File: config.mk
export PLATFORM = asap7
export DESIGN_NAME = tx_crc_sequencer
export DESIGN_NICKNAME = d
export VERILOG_FILES = /design/src/rtl/tx_crc_sequencer.sv
export SDC_FILE = /design/constraint.sdc
export NUM_CORES = 1
export LEC_CHECK = 0
export BUFFER_PORTS_ARGS = -buffer_cell BUFx2_ASAP7_75t_R
export CAP_MARGIN = 5
export CORE_UTILIZATION = 38
export CORNER = TC
export DETAILED_ROUTE_END_ITERATION = 16
export GPL_ROUTABILITY_DRIVEN = 0
export SETUP_SLACK_MARGIN = 2.0
export SYNTH_ARGS = -nofsm -noshare
export SYNTH_HDL_FRONTEND = slang
export SYNTH_SLANG_ARGS = --single-unit
File: constraint.sdc
# times in ps, capacitances in fF
create_clock -name clk -period 340 [get_ports clk]
set_input_delay 68 -clock clk [delete_from_list [all_inputs] [get_ports clk]]
set_output_delay 68 -clock clk [all_outputs]
set_load 1 [all_outputs]
File: src/rtl/tx_crc_sequencer.sv
// tx_crc_sequencer
// Packet-level transmit controller. Serialises the PID byte ({~pid,pid}) and
// the payload bytes LSB first toward the bit stuffer, feeds payload bits to the
// CRC16 calculator, then appends the inverted CRC16 MSB first and flags EOP.
//
// Ports
//   clk, n_rst              clock (rising edge), asynchronous active-low reset
//   tx_start, tx_abort      packet start (IDLE only) / synchronous abort
//   pid                     PID nibble
//   data_valid/byte/last    payload source; data_ready is the accept strobe
//   crc_bit, crc_new_bit    serial bit + strobe toward the CRC calculator
//   crc_clear, crc_calc     CRC calculator reset / calculate controls
//   crc_send, crc_bytes     CRC result handshake and value
//   tx_bit, tx_bit_valid    serial output bit + qualifying strobe
//   tx_eop, busy            end-of-packet pulse, non-idle indicator
//   err_underrun            payload byte missing at a byte boundary
//   err_crc_timeout         CRC result did not arrive in time
module tx_crc_sequencer #(
  parameter int BIT_PERIOD  = 8,
  parameter int CRC_TIMEOUT = 64
) (
  input  logic        clk,
  input  logic        n_rst,
  input  logic        tx_start,
  input  logic        tx_abort,
  input  logic [3:0]  pid,
  input  logic        data_valid,
  input  logic [7:0]  data_byte,
  input  logic        data_last,
  output logic        data_ready,
  output logic        crc_bit,
  output logic        crc_new_bit,
  output logic        crc_clear,
  output logic        crc_calc,
  input  logic        crc_send,
  input  logic [15:0] crc_bytes,
  output logic        tx_bit,
  output logic        tx_bit_valid,
  output logic        tx_eop,
  output logic        busy,
  output logic        err_underrun,
  output logic        err_crc_timeout
);

  localparam int BW = $clog2(BIT_PERIOD);
  localparam int WW = $clog2(CRC_TIMEOUT + 1);
  localparam logic [BW-1:0] BAUD_LAST = BW'(BIT_PERIOD - 1);
  localparam logic [BW-1:0] BAUD_ONE  = BW'(1);
  localparam logic [WW-1:0] WAIT_LAST = WW'(CRC_TIMEOUT);
  localparam logic [WW-1:0] WAIT_ONE  = WW'(1);

  typedef enum logic [2:0] {
    S_IDLE     = 3'd0,
    S_CLEAR    = 3'd1,
    S_PID      = 3'd2,
    S_LOAD     = 3'd3,
    S_DATA     = 3'd4,
    S_CRC_WAIT = 3'd5,
    S_CRC      = 3'd6,
    S_EOP      = 3'd7
  } state_t;

  state_t        state_r, state_s;
  logic [BW-1:0] baud_r, baud_s;
  logic [4:0]    bit_cnt_r, bit_cnt_s;
  logic [WW-1:0] wait_r, wait_s;
  logic [15:0]   shreg_r, shreg_s;
  logic          last_r, last_s;
  logic          clr_pend_r, clr_pend_s;   // crc_clear owed in the cycle after an abort

  logic bit_state_s, wrap_s, emit_s, out_bit_s;

  // Bit engine decode: emit cycle and the bit currently at the shift-out end.
  always_comb begin
    bit_state_s = (state_r == S_PID) || (state_r == S_DATA) || (state_r == S_CRC);
    wrap_s      = (baud_r == BAUD_LAST);
    emit_s      = bit_state_s && wrap_s && !tx_abort;
    // PID/DATA shift out LSB first, CRC shifts out MSB first.
    if (state_r == S_CRC) out_bit_s = shreg_r[15];
    else                  out_bit_s = shreg_r[0];
  end

  // Next-state and datapath update; abort overrides every state.
  always_comb begin
    state_s    = state_r;
    baud_s     = baud_r;
    bit_cnt_s  = bit_cnt_r;
    wait_s     = wait_r;
    shreg_s    = shreg_r;
    last_s     = last_r;
    clr_pend_s = 1'b0;
    if (tx_abort) begin
      state_s    = S_IDLE;
      clr_pend_s = 1'b1;
    end else begin
      case (state_r)
        S_IDLE: begin
          if (tx_start) state_s = S_CLEAR;
          else          state_s = S_IDLE;
        end
        S_CLEAR: begin
          shreg_s   = {8'h00, ~pid, pid};
          bit_cnt_s = 5'd0;
          baud_s    = {BW{1'b0}};
          state_s   = S_PID;
        end
        S_PID, S_DATA, S_CRC: begin
          if (wrap_s) begin
            baud_s    = {BW{1'b0}};
            bit_cnt_s = bit_cnt_r + 5'd1;
            if (state_r == S_CRC) begin
              shreg_s = {shreg_r[14:0], 1'b0};
              if (bit_cnt_r == 5'd15) state_s = S_EOP;
              else                    state_s = S_CRC;
            end else begin
              shreg_s = {1'b0, shreg_r[15:1]};
              if (bit_cnt_r != 5'd7) begin
                state_s = state_r;
              end else if ((state_r == S_DATA) && last_r) begin
                state_s = S_CRC_WAIT;
                wait_s  = {WW{1'b0}};
              end else begin
                state_s = S_LOAD;
              end
            end
          end else begin
            baud_s = baud_r + BAUD_ONE;
          end
        end
        S_LOAD: begin
          // Baud counter keeps running so bit spacing is unbroken across LOAD.
          baud_s = baud_r + BAUD_ONE;
          if (data_valid) begin
            shreg_s   = {8'h00, data_byte};
            last_s    = data_last;
            bit_cnt_s = 5'd0;
            state_s   = S_DATA;
          end else begin
            state_s    = S_IDLE;
            clr_pend_s = 1'b1;
          end
        end
        S_CRC_WAIT: begin
          baud_s = {BW{1'b0}};
          if (crc_send) begin
            shreg_s   = ~crc_bytes;
            bit_cnt_s = 5'd0;
            state_s   = S_CRC;
          end else if (wait_r == WAIT_LAST) begin
            state_s    = S_IDLE;
            clr_pend_s = 1'b1;
          end else begin
            wait_s = wait_r + WAIT_ONE;
          end
        end
        S_EOP: begin
          state_s = S_IDLE;
        end
        default: begin
          state_s = S_IDLE;
        end
      endcase
    end
  end

  // State and datapath registers.
  always_ff @(posedge clk or negedge n_rst) begin
    if (!n_rst) begin
      state_r    <= S_IDLE;
      baud_r     <= {BW{1'b0}};
      bit_cnt_r  <= 5'd0;
      wait_r     <= {WW{1'b0}};
      shreg_r    <= 16'h0000;
      last_r     <= 1'b0;
      clr_pend_r <= 1'b0;
    end else begin
      state_r    <= state_s;
      baud_r     <= baud_s;
      bit_cnt_r  <= bit_cnt_s;
      wait_r     <= wait_s;
      shreg_r    <= shreg_s;
      last_r     <= last_s;
      clr_pend_r <= clr_pend_s;
    end
  end

  // Output decode; one-cycle strobes are suppressed in an abort cycle.
  always_comb begin
    busy            = (state_r != S_IDLE);
    crc_clear       = (state_r == S_CLEAR) || clr_pend_r;
    crc_calc        = (state_r == S_CRC_WAIT) || (state_r == S_CRC);
    data_ready      = (state_r == S_LOAD) && !tx_abort;
    tx_bit_valid    = emit_s;
    tx_bit          = emit_s && out_bit_s;
    crc_new_bit     = emit_s && (state_r == S_DATA);
    crc_bit         = emit_s && (state_r == S_DATA) && out_bit_s;
    tx_eop          = (state_r == S_EOP) && !tx_abort;
    err_underrun    = (state_r == S_LOAD) && !data_valid && !tx_abort;
    err_crc_timeout = (state_r == S_CRC_WAIT) && !crc_send && (wait_r == WAIT_LAST) && !tx_abort;
  end

endmodule

==> results of run 1 <==
## power breakdown
part	leakage, µW	internal [µW]	switching [µW]
clock	0.000827	30.0	47.8
combinational	0.0339	250	260
sequential	0.00594	171	47.2
total	0.0406	451	355
## cells in the mapped netlist, types with 2 or more instances
| master | instances |
|---|---|
| OA21x2 | 17 |
| OA31x2 | 2 |
| OA211x2 | 9 |
| AND4x1 | 10 |
| AO22x1 | 9 |
| OAI21x1 | 9 |
| AND3x1 | 10 |
| OR5x1 | 8 |
| AOI22x1 | 6 |
| AO21x1 | 26 |
| AOI21x1 | 10 |
| OAI22x1 | 13 |
| NOR2x1 | 16 |
| BUFx2 | 24 |
| AND2x2 | 15 |
| AO33x2 | 2 |
| OR2x2 | 6 |
| OR3x1 | 20 |
| NAND2x1 | 17 |
| DFFASRHQNx1 | 36 |
| AND5x1 | 2 |
| AO32x1 | 2 |
| INVx1 | 41 |
| AO221x1 | 9 |
| OR4x1 | 3 |
## sequential cells by signal (all words and copies together) (netlist names)
register and count:
last_r 1, wait_r 7, baud_r 3, bit_cnt_r 5, state_r 3, shreg_r 16
clr_pend_r 1
## routing by layer
metal  track usage, %  vias up  share of wire, %
M1                  -     1363                 -
M2               19.4     1953                38
M3               16.4      232                49
M4               2.02       31                10
M5               1.79        0               2.5
M6                  0        0                 0
M7                  0        -                 0
## cell families (layout without fill, tap and decap cells)
group	count (synthesis)	after routing	share of synthesized area [%]
AOI/OAI and AO/OA	115	115	32.9
and+or+nand+nor	110	110	24.7
buffers and inverters	67	136	9.08
DFF	36	36	32.8
xor gates and xnor gates	1	1	0.386
other	1	36	0.105
## worst max-delay path, stage by stage, from the launching register on
cell and delay [ps]:
DFFASRHQNx1 83, BUFx4f 36, OR2x2 36, OR3x1 33, INVx1 9, BUFx2 18
## metrics by stage
stage,area [µm²],hold slack (ps)
final,51.8,37.4
after global routing,51.8,36.7
after CTS,51.7,37.4
after detailed placement,48.5,60.1
after global placement,48.5,60.6
after floorplan,43.1,46.8
## area by class of cell
| type | count | area [µm²] | area share, % |
|---|---|---|---|
| multi-input combinational | 226 | 24.4 | 47.1 |
| sequential | 36 | 13.6 | 26.4 |
| timing repair buffer | 87 | 7.42 | 14.3 |
| tap | 76 | 2.22 | 4.28 |
| inverter | 41 | 1.81 | 3.49 |
| tie | 36 | 1.57 | 3.04 |
| clock buffer | 6 | 0.569 | 1.10 |
| clock inverter | 2 | 0.160 | 0.310 |
## how the worst min path moves through the flow
stage | depth (start not counted) | to | start | slack (ps)
floorplan | 0 | baud_r[0]$_DFFE_PN0P_ | n_rst | 47
finish | 1 | shreg_r[10]$_DFFE_PN0P_ | n_rst | 37
CTS | 3 | last_r$_DFFE_PN0P_ | data_valid | 37
global route | 3 | last_r$_DFFE_PN0P_ | data_valid | 37
global placement | 1 | bit_cnt_r[4]$_DFFE_PN0P_ | bit_cnt_r[4]$_DFFE_PN0P_ | 61
detailed placement | 1 | bit_cnt_r[4]$_DFFE_PN0P_ | bit_cnt_r[4]$_DFFE_PN0P_ | 60
## what timing repair did
item / CTS / global route
setup endpoints to repair: 8 / 8
gates resized for setup: 18 / 4
pin swaps: 8 / 2
hold buffers: 0 / 0
gates cloned: 1 / 0
setup buffers: 20 / 2
==> metrics.cfg, run 1 <==
[drt]
drtAntennaViolNets=0
via_per_inst=7.02
dr_total_vias=3579
post-route-drc-count=0
route.m4.wl_um=100
drtPass1Iterations=4
drt_iter0_markers=117
wl_m2_um=377
wl_per_cell_um=1.95
route.m3.wl_um=490
drt_wl_total_um=995

[synth]
yosysUniqueCellTypes=33
async_flop_share_pct=100
synth_area_leaders=DFFASRHQNx1 (33%), AO21x1 (5.5%), OAI22x1 (4.6%)
ys.flop_type=DFFASRHQNx1
yosysSeqAreaShare_pct=32.8
synth_warnings=1
synth_area_leader_cell=DFFASRHQNx1
synthesis.area_um2=41.6
synthCells=330
yosys.area.top_type_share_pct=32.8
ys_ff_latch=36
syn_avg_cell_area_um2=0.126

[sta]
max_slew_margin_pct=49.2
maxSlewViolCount=0
tightest_slew_ps=162
fin_crit_sh_pct=100
period_minus_slack_ps=341
finalHoldViolations=0
rsz0062_at_grt=true
fin_setup_tns_ps=-0.633
setup_slack_ps=-0.585
finalClockSkew_ps=4.85
fmax_ghz=2.94
setup_viol=2

[setup_path]
crit_path_start=state_r[0]$_DFFE_PN0P_
path_class=register to output pin
path_max_fanout=11
reg2reg_setup_slack_ps=12
crit_arrival_ps=273
cp.required_ps=272
cp-start-kind=register
critPathCaptureType=output pin
critPathCapture=tx_eop
r2r_cells=9
r2r-end=bit_cnt_r[2]$_DFFE_PN0P_
r2r-start=state_r[2]$_DFFE_PN0P_

[global_route]
grt_first_pass_wirelength_mm=1.61
gr-total-overflow=0
grt_pass1_vias=3321
grt.total_usage_pct=8.12
grt_start_max_net_pins=37

[flow_run]
maxCapViolations=0

[final_layout]
utilization_pct=48.4
fillers=604
area_growth_pct=24.6
drive_gt1_share_pct=35.9
antenna_cells=0
layout_commonest_cell=BUFx2
finalNonFillerCells=510
nets=468
final_cell_mix=BUFx2 (48), INVx1 (40), DFFASRHQNx1 (36), TIEHIx1 (36), BUFx3 (35)

[floorplan]
start_util_pct=38.9
die_y_um=12.5
core_area_um2=107
fp.dieW_um=12.5
rows=38
io_pins=46
die-area_um2=155

[power_and_ir_drop]
total_power_uw=806
irDropWorstVdd_mv=5.45
p_leak_uw=0.0406
power_density_mw_per_mm2=15600

[clocking]
cts_htree_levels=2
cts_buffer_depth=2
cts-root-buf=BUFx2
cts_made_buffers=5
cts_tree=done
cts.sinks=36
clk-insertion-delay-late_ps=55
clk_pin_slew_worst_paths_ps=39

[place]
post-dp-hpwl_um=717
pre_cts_slack_ps=23.0
dp_cells=480
port_buffers=45

[outcome]
status=finished with violations
violations=negative setup slack

[worst_hold_path]
hp-class=input pin to async pin

(Power assumes the default switching activity.)
==> inputs of run 2 (changes only) <==
BUFFER_PORTS_ARGS = -buffer_cell BUFx4_ASAP7_75t_R   (was -buffer_cell BUFx2_ASAP7_75t_R)
SKIP_CTS_REPAIR_TIMING = 1   (was unset)
==> run 2 against run 1 <==
  * The flow still finishes with violations (negative setup slack)
  * Final area is 4.1% higher
  * Total power up 1.3%
  * Sequential power up 3%
  * Routed wire length rose by 1.7%
  * Sequential share of layout area is 1.0 points lower
  * Hold slack lost 15 ps
  * Global-route usage shrank 0.14 points
  * Combinational power rose by 2%
  * First-iteration DRC count fell by 34%
  * Sequential cell count unchanged
  * Critical path type unchanged
==> metrics.cfg, run 2 (synthesized netlist as in run 1, its figures left out) <==
[final_layout]
nets=472  ; +0.85%
largest_reg_flops=16  ; unchanged
antenna_cells=0  ; unchanged
area_growth_pct=29.7
top_register=shreg_r
drive_gt1_share_pct=37.0  ; +1.0 points
layout_commonest_cell=BUFx4
final_cell_mix=BUFx4 (39), INVx1 (38), BUFx3 (38), DFFASRHQNx1 (36), TIEHIx1 (36)
finish.instance_area_um2=53.9  ; +4.1%
largestRegisters=shreg_r x16, wait_r x7, bit_cnt_r x5
fillers=609  ; +0.83%

[drt]
route.m3.wl_um=504  ; +2.9%
drt_iter0_markers=77  ; -34%
wl_per_cell_um=1.97  ; +0.92%
wl_m2_um=384  ; +1.9%
drtAntennaViolNets=0  ; unchanged
drt_wl_total_mm=1.01  ; +1.7%
via_per_inst=7.01  ; about the same
post-route-drc-count=0  ; unchanged
dr_total_vias=3604  ; +0.70%
drtPass1Iterations=3  ; -1
route.m4.wl_um=98  ; -2.0%

[setup_path]
cpLargestDelayFamily=flip-flops
reg2reg_setup_slack_ps=10  ; -2 ps
cp-start-kind=register
r2r-end=bit_cnt_r[2]$_DFFE_PN0P_
cp_cell_sequence=BUFx3 -> OR3x1 -> NAND2x1 -> OA211x2 -> BUFx4
crit_path_start=state_r[2]$_DFFE_PN0P_
cp_num_cells=5  ; unchanged
r2r_cells=8  ; -1
cpMaxStageDelayCell=DFFASRHQNx1
path_max_fanout=7  ; -4
cp_num_buf_inv=2  ; -1
crit_arrival_ps=289  ; +17 ps
cp.required_ps=272  ; about the same
critPathCapture=tx_bit
path_class=register to output pin
r2r-start=state_r[1]$_DFFE_PN0P_
slowest_delay_ps=90  ; +7 ps
critPathCaptureType=output pin

[global_route]
grt_start_max_net_pins=37  ; unchanged
gr-total-overflow=0  ; unchanged
grt_first_pass_wirelength_mm=1.57  ; -2.4%
grt_pass1_vias=3231  ; -2.7%
grt.total_usage_pct=7.98  ; -0.14 points

[sta]
fin_crit_sh_pct=105  ; +4.9 points
period_minus_slack_ps=357  ; +16.8 ps
maxSlewViolCount=0  ; unchanged
finalHoldViolations=0  ; unchanged
fmax_ghz=2.80  ; -4.7%
setup_viol=3  ; +1
rsz0062_at_grt=true
finalClockSkew_ps=4.86  ; +0.00273 ps
tightest_slew_ps=86.5  ; -75.9 ps
setup_slack_ps=-17.4  ; -16.8 ps
max_slew_margin_pct=73.0  ; +24 points
whs_ps=22.6  ; -14.7 ps
fin_setup_tns_ps=-26.8  ; -26.2 ps

[clocking]
cts.sinks=36  ; unchanged
cts_made_buffers=5  ; unchanged
cts_htree_levels=2  ; unchanged
clk_pin_slew_worst_paths_ps=37  ; about the same
cts_tree=done
cts_buffer_depth=2  ; unchanged
cts-root-buf=BUFx2
clk-insertion-delay-late_ps=55  ; about the same

[floorplan]
io_pins=46  ; unchanged
die-area_um2=155  ; unchanged
start_util_pct=38.9  ; unchanged
fp.dieW_um=12.5  ; unchanged
rows=38  ; unchanged
core_area_um2=107  ; unchanged
die_y_um=12.5  ; unchanged

[place]
post-dp-hpwl_um=735  ; +2.5%
port_buffers=45  ; unchanged
place_area_um2=50.0  ; +3.1%

[power_and_ir_drop]
irDropWorstVdd_mv=5.57  ; +2.3%
p_leak_uw=0.0449  ; +11%
power_density_mw_per_mm2=15200  ; -2.7%
total_power_uw=817  ; +1.3%

[worst_hold_path]
hp-class=input pin to async pin

[flow_run]
maxCapViolations=0  ; unchanged

[outcome]
violations=negative setup slack
status=finished with violations

## run 2: routing by layer
layer | track usage, % | share of wire, % | vias up
M4 | 2.25 | 9.7 | 24
M1 | - | - | 1371
M5 | 1.79 | 2.5 | 0
M3 | 16.0 | 50 | 201
M7 | 0 | 0 | -
M6 | 0 | 0 | 0
M2 | 18.8 | 38 | 2008
## run 2: worst min-delay path by stage
stage | depth (start not counted) | slack, ps | endpoint | from
2_1_floorplan | 0 | 47 | baud_r[0]$_DFFE_PN0P_ | n_rst
5_1_grt | 1 | 21 | shreg_r[11]$_DFFE_PN0P_ | n_rst
6_report | 1 | 23 | shreg_r[8]$_DFFE_PN0P_ | n_rst
3_5_place_dp | 1 | 61 | bit_cnt_r[4]$_DFFE_PN0P_ | bit_cnt_r[4]$_DFFE_PN0P_
3_3_place_gp | 1 | 61 | bit_cnt_r[4]$_DFFE_PN0P_ | bit_cnt_r[4]$_DFFE_PN0P_
4_1_cts | 1 | 23 | shreg_r[11]$_DFFE_PN0P_ | n_rst
## run 2: cell type report
| type | instances | area, µm² | share of cell area [%] |
|---|---|---|---|
| sequential | 36 | 13.6 | 25.3 |
| timing repair buffer | 91 | 9.27 | 17.2 |
| tap | 76 | 2.22 | 4.11 |
| inverter | 41 | 1.85 | 3.43 |
| multi-input combinational | 226 | 24.6 | 45.7 |
| clock inverter | 1 | 0.0729 | 0.135 |
| clock buffer | 7 | 0.642 | 1.19 |
| tie | 36 | 1.57 | 2.92 |
## run 2: worst reg2reg max path, stage by stage, from the launching register on
cell and delay (ps):
DFFASRHQNx1 80, BUFx3 31, BUFx3 23, NOR2x1 12, AO221x1 40, NOR3x1 45
BUFx3 43, AO21x1 28, NAND2x1 13
## run 2: metrics by stage
step | std cells | util [%] | worst slack [ps]
after floorplan | 365 | - | 34.3
after global placement | 482 | 46.7 | 21.7
after detailed placement | 482 | 46.7 | 17.4
after CTS | 490 | 47.4 | -33.2
after global routing | 514 | 50.4 | -29.4
final | 514 | 50.4 | -17.4
## run 2: power breakdown
| group | switching [µW] | internal (µW) | total [µW] |
|---|---|---|---|
| sequential | 53.0 | 171 | 224 |
| clock | 44.0 | 31.3 | 75.3 |
| combinational | 258 | 259 | 518 |
| total | 355 | 462 | 817 |
==> inputs of run 3 (changes only) <==
==> constraint.sdc (replaced) <==
# times in ps, capacitances in fF
create_clock -name clk -period 340 [get_ports clk]
set_input_delay 17 -clock clk [delete_from_list [all_inputs] [get_ports clk]]
set_output_delay 17 -clock clk [all_outputs]
set_load 1 [all_outputs]
==> run 3 against run 2 <==
  * The flow now finishes without violations
  * Total power down 5.1%
  * Combinational power fell by 8.5%
  * Critical endpoint is now crc_bit
  * Final cell count fell by 3.7%
  * Sequential cell count stayed put
  * Clock skew is 0.40 ps lower
  * Routed wire length decreased by 4.2%
==> metrics.cfg, run 3 (synthesized netlist as in run 1, its figures left out) <==
[outcome]
status=complete, no violations

[drt]
drtPass1Iterations=4  ; +1
wl_per_cell_um=1.96  ; -0.47%
drtAntennaViolNets=0  ; unchanged
dr_total_vias=3474  ; -3.6%
drt_wl_total_um=970  ; -4.2%
via_per_inst=7.02  ; about the same
drt_iter0_markers=97  ; +26%
post-route-drc-count=0  ; unchanged

[final_layout]
top_register=shreg_r
nets=453  ; -4.0%
largest_reg_flops=16  ; unchanged
finish.instance_area_um2=51.1  ; -5.1%
layout_commonest_cell=BUFx4
antenna_cells=0  ; unchanged
final_cell_mix=BUFx4 (45), INVx1 (41), DFFASRHQNx1 (36), TIEHIx1 (36), AO21x1 (26)
ff_latch_area_um2=13.6  ; unchanged
utilization_pct=47.8  ; -2.6 points
fillers=592  ; -2.8%
drive_gt1_share_pct=32.5  ; -4.5 points
largestRegisters=shreg_r x16, wait_r x7, bit_cnt_r x5
area_growth_pct=23.0
multi_input_area_um2=24.2  ; -1.8%
finalNonFillerCells=495  ; -3.7%

[floorplan]
rows=38  ; unchanged
io_pins=46  ; unchanged
start_util_pct=38.9  ; unchanged
core_area_um2=107  ; unchanged
fp.dieW_um=12.5  ; unchanged
die_y_um=12.5  ; unchanged
die-area_um2=155  ; unchanged

[global_route]
grt_use_m3_pct=15.5  ; -0.50 points
grt_pass1_vias=3207  ; -0.74%
grt_first_pass_wirelength_mm=1.57  ; -0.45%
grt_use_m2_pct=19.1  ; +0.31 points
top_usage_layer=M2
grt_use_m4_pct=2.23  ; -0.026 points
grt_start_max_net_pins=37  ; unchanged
grt.total_usage_pct=7.94  ; -0.040 points
gr-total-overflow=0  ; unchanged

[worst_hold_path]
hold_depth=4
hp-class=input pin to register

[setup_path]
critPathCaptureType=output pin
cp_num_buf_inv=3  ; +1
r2r_cells=7  ; -1
crit_arrival_ps=309  ; +19 ps
cp.required_ps=323  ; +51 ps
cp-start-kind=register
path_max_fanout=6  ; -1
slowest_delay_ps=67  ; -24 ps
path_class=register to output pin
cpLargestDelayFamily=simple AND/OR/NAND/NOR gates
cp_cell_sequence=BUFx3 -> OR2x2 -> OR3x2 -> INVx1 -> AND5x1 -> BUFx4
cpMaxStageDelayCell=DFFASRHQNx1
cp_num_cells=6  ; +1

[clocking]
clk_pin_slew_worst_paths_ps=36  ; -2 ps
cts.sinks=36  ; unchanged
cts_buffer_depth=2  ; unchanged
cts-root-buf=BUFx2
cts_made_buffers=5  ; unchanged
clk-insertion-delay-late_ps=54  ; about the same
cts_tree=done
cts_htree_levels=2  ; unchanged

[sta]
fmax_ghz=3.07  ; +9.7%
max_slew_margin_pct=49.6  ; -23 points
fin_crit_sh_pct=95.8  ; -9.3 points
period_minus_slack_ps=326  ; -31.7 ps
maxSlewViolCount=0  ; unchanged
rsz0062_at_grt=true
finalClockSkew_ps=4.45  ; -0.405 ps
finalHoldViolations=0  ; unchanged
tightest_slew_ps=161  ; +74.9 ps
setup_viol=0  ; -3

[power_and_ir_drop]
power_density_mw_per_mm2=15200  ; about the same
p_clk_share_pct=10.3  ; +1.1 points
p_sw_share_pct=44.1  ; +0.59 points
p_sw_uw=342  ; -3.8%
p_leak_uw=0.0392  ; -13%
pwr-share-seq_pct=28.6  ; +1.1 points
irDropWorstVdd_mv=4.96  ; -11%
p_int_uw=434  ; -6.1%
comb_power_share_pct=61.1  ; -2.2 points

[place]
dp_cells=480  ; -0.41%
place_area_um2=49.7  ; -0.47%
post-dp-hpwl_um=726  ; -1.2%
port_buffers=45  ; unchanged

[flow_run]
maxCapViolations=0  ; unchanged

## run 3: power by group through the flow
stage / sequential, µW / combinational, µW / clock, µW
floorplan: 217 / 391 / 0
global placement: 228 / 458 / 0
detailed placement: 229 / 460 / 0
CTS: 225 / 461 / 81.2
global route: 226 / 497 / 85.0
finish: 222 / 474 / 79.9
## run 3: path summary, 6_finish.rpt
path / from / endpoint / slack [ps]
max in group asynchronous: n_rst / baud_r[2]$_DFFE_PN0P_ / 281
min in group asynchronous: n_rst / shreg_r[9]$_DFFE_PN0P_ / 25
setup reg to reg: state_r[0]$_DFFE_PN0P_ / shreg_r[8]$_DFFE_PN0P_ / 16
hold / removal: crc_bytes[15] / shreg_r[15]$_DFFE_PN0P_ / 6
hold reg to reg: bit_cnt_r[4]$_DFFE_PN0P_ / bit_cnt_r[4]$_DFFE_PN0P_ / 61
setup / recovery: baud_r[0]$_DFFE_PN0P_ / crc_bit / 14
## run 3: layer usage
layer	wire length [µm]	up-vias
M1	-	1333
M2	390	1910
M3	478	206
M4	74	25
M5	26	0
M6	0	0
M7	0	-
## run 3: per-stage QoR
stage | worst slack [ps] | setup TNS (ps) | hold slack (ps) | total power [µW]
6_report | 14.3 | 0 | 5.62 | 776
5_1_grt | 0.474 | 0 | 0.356 | 808
2_1_floorplan | 34.3 | 0 | -4.16 | 608
3_3_place_gp | 26.8 | 0 | 38.8 | 686
4_1_cts | -12.5 | -12.5 | -28.0 | 767
3_5_place_dp | 23.5 | 0 | 38.9 | 689
## run 3: worst register-to-register path, delay by kind of cell (launching register included)
family	cells	stage delay, ps
AND/OR/NAND/NOR	2	69
AO/OA/AOI/OAI	3	108
flip-flops	1	71
buffers and inverters	2	75
## run 3: cell type report
class                           instances  share of cell area (%)
Multi-Input combinational cell        226                    47.3
Sequential cell                        36                    26.7
Timing Repair Buffer                   72                    13.6
Tap cell                               76                    4.33
Inverter                               41                    3.51
Tie cell                               36                    3.08
Clock buffer                            7                    1.40
Clock inverter                          1                   0.143
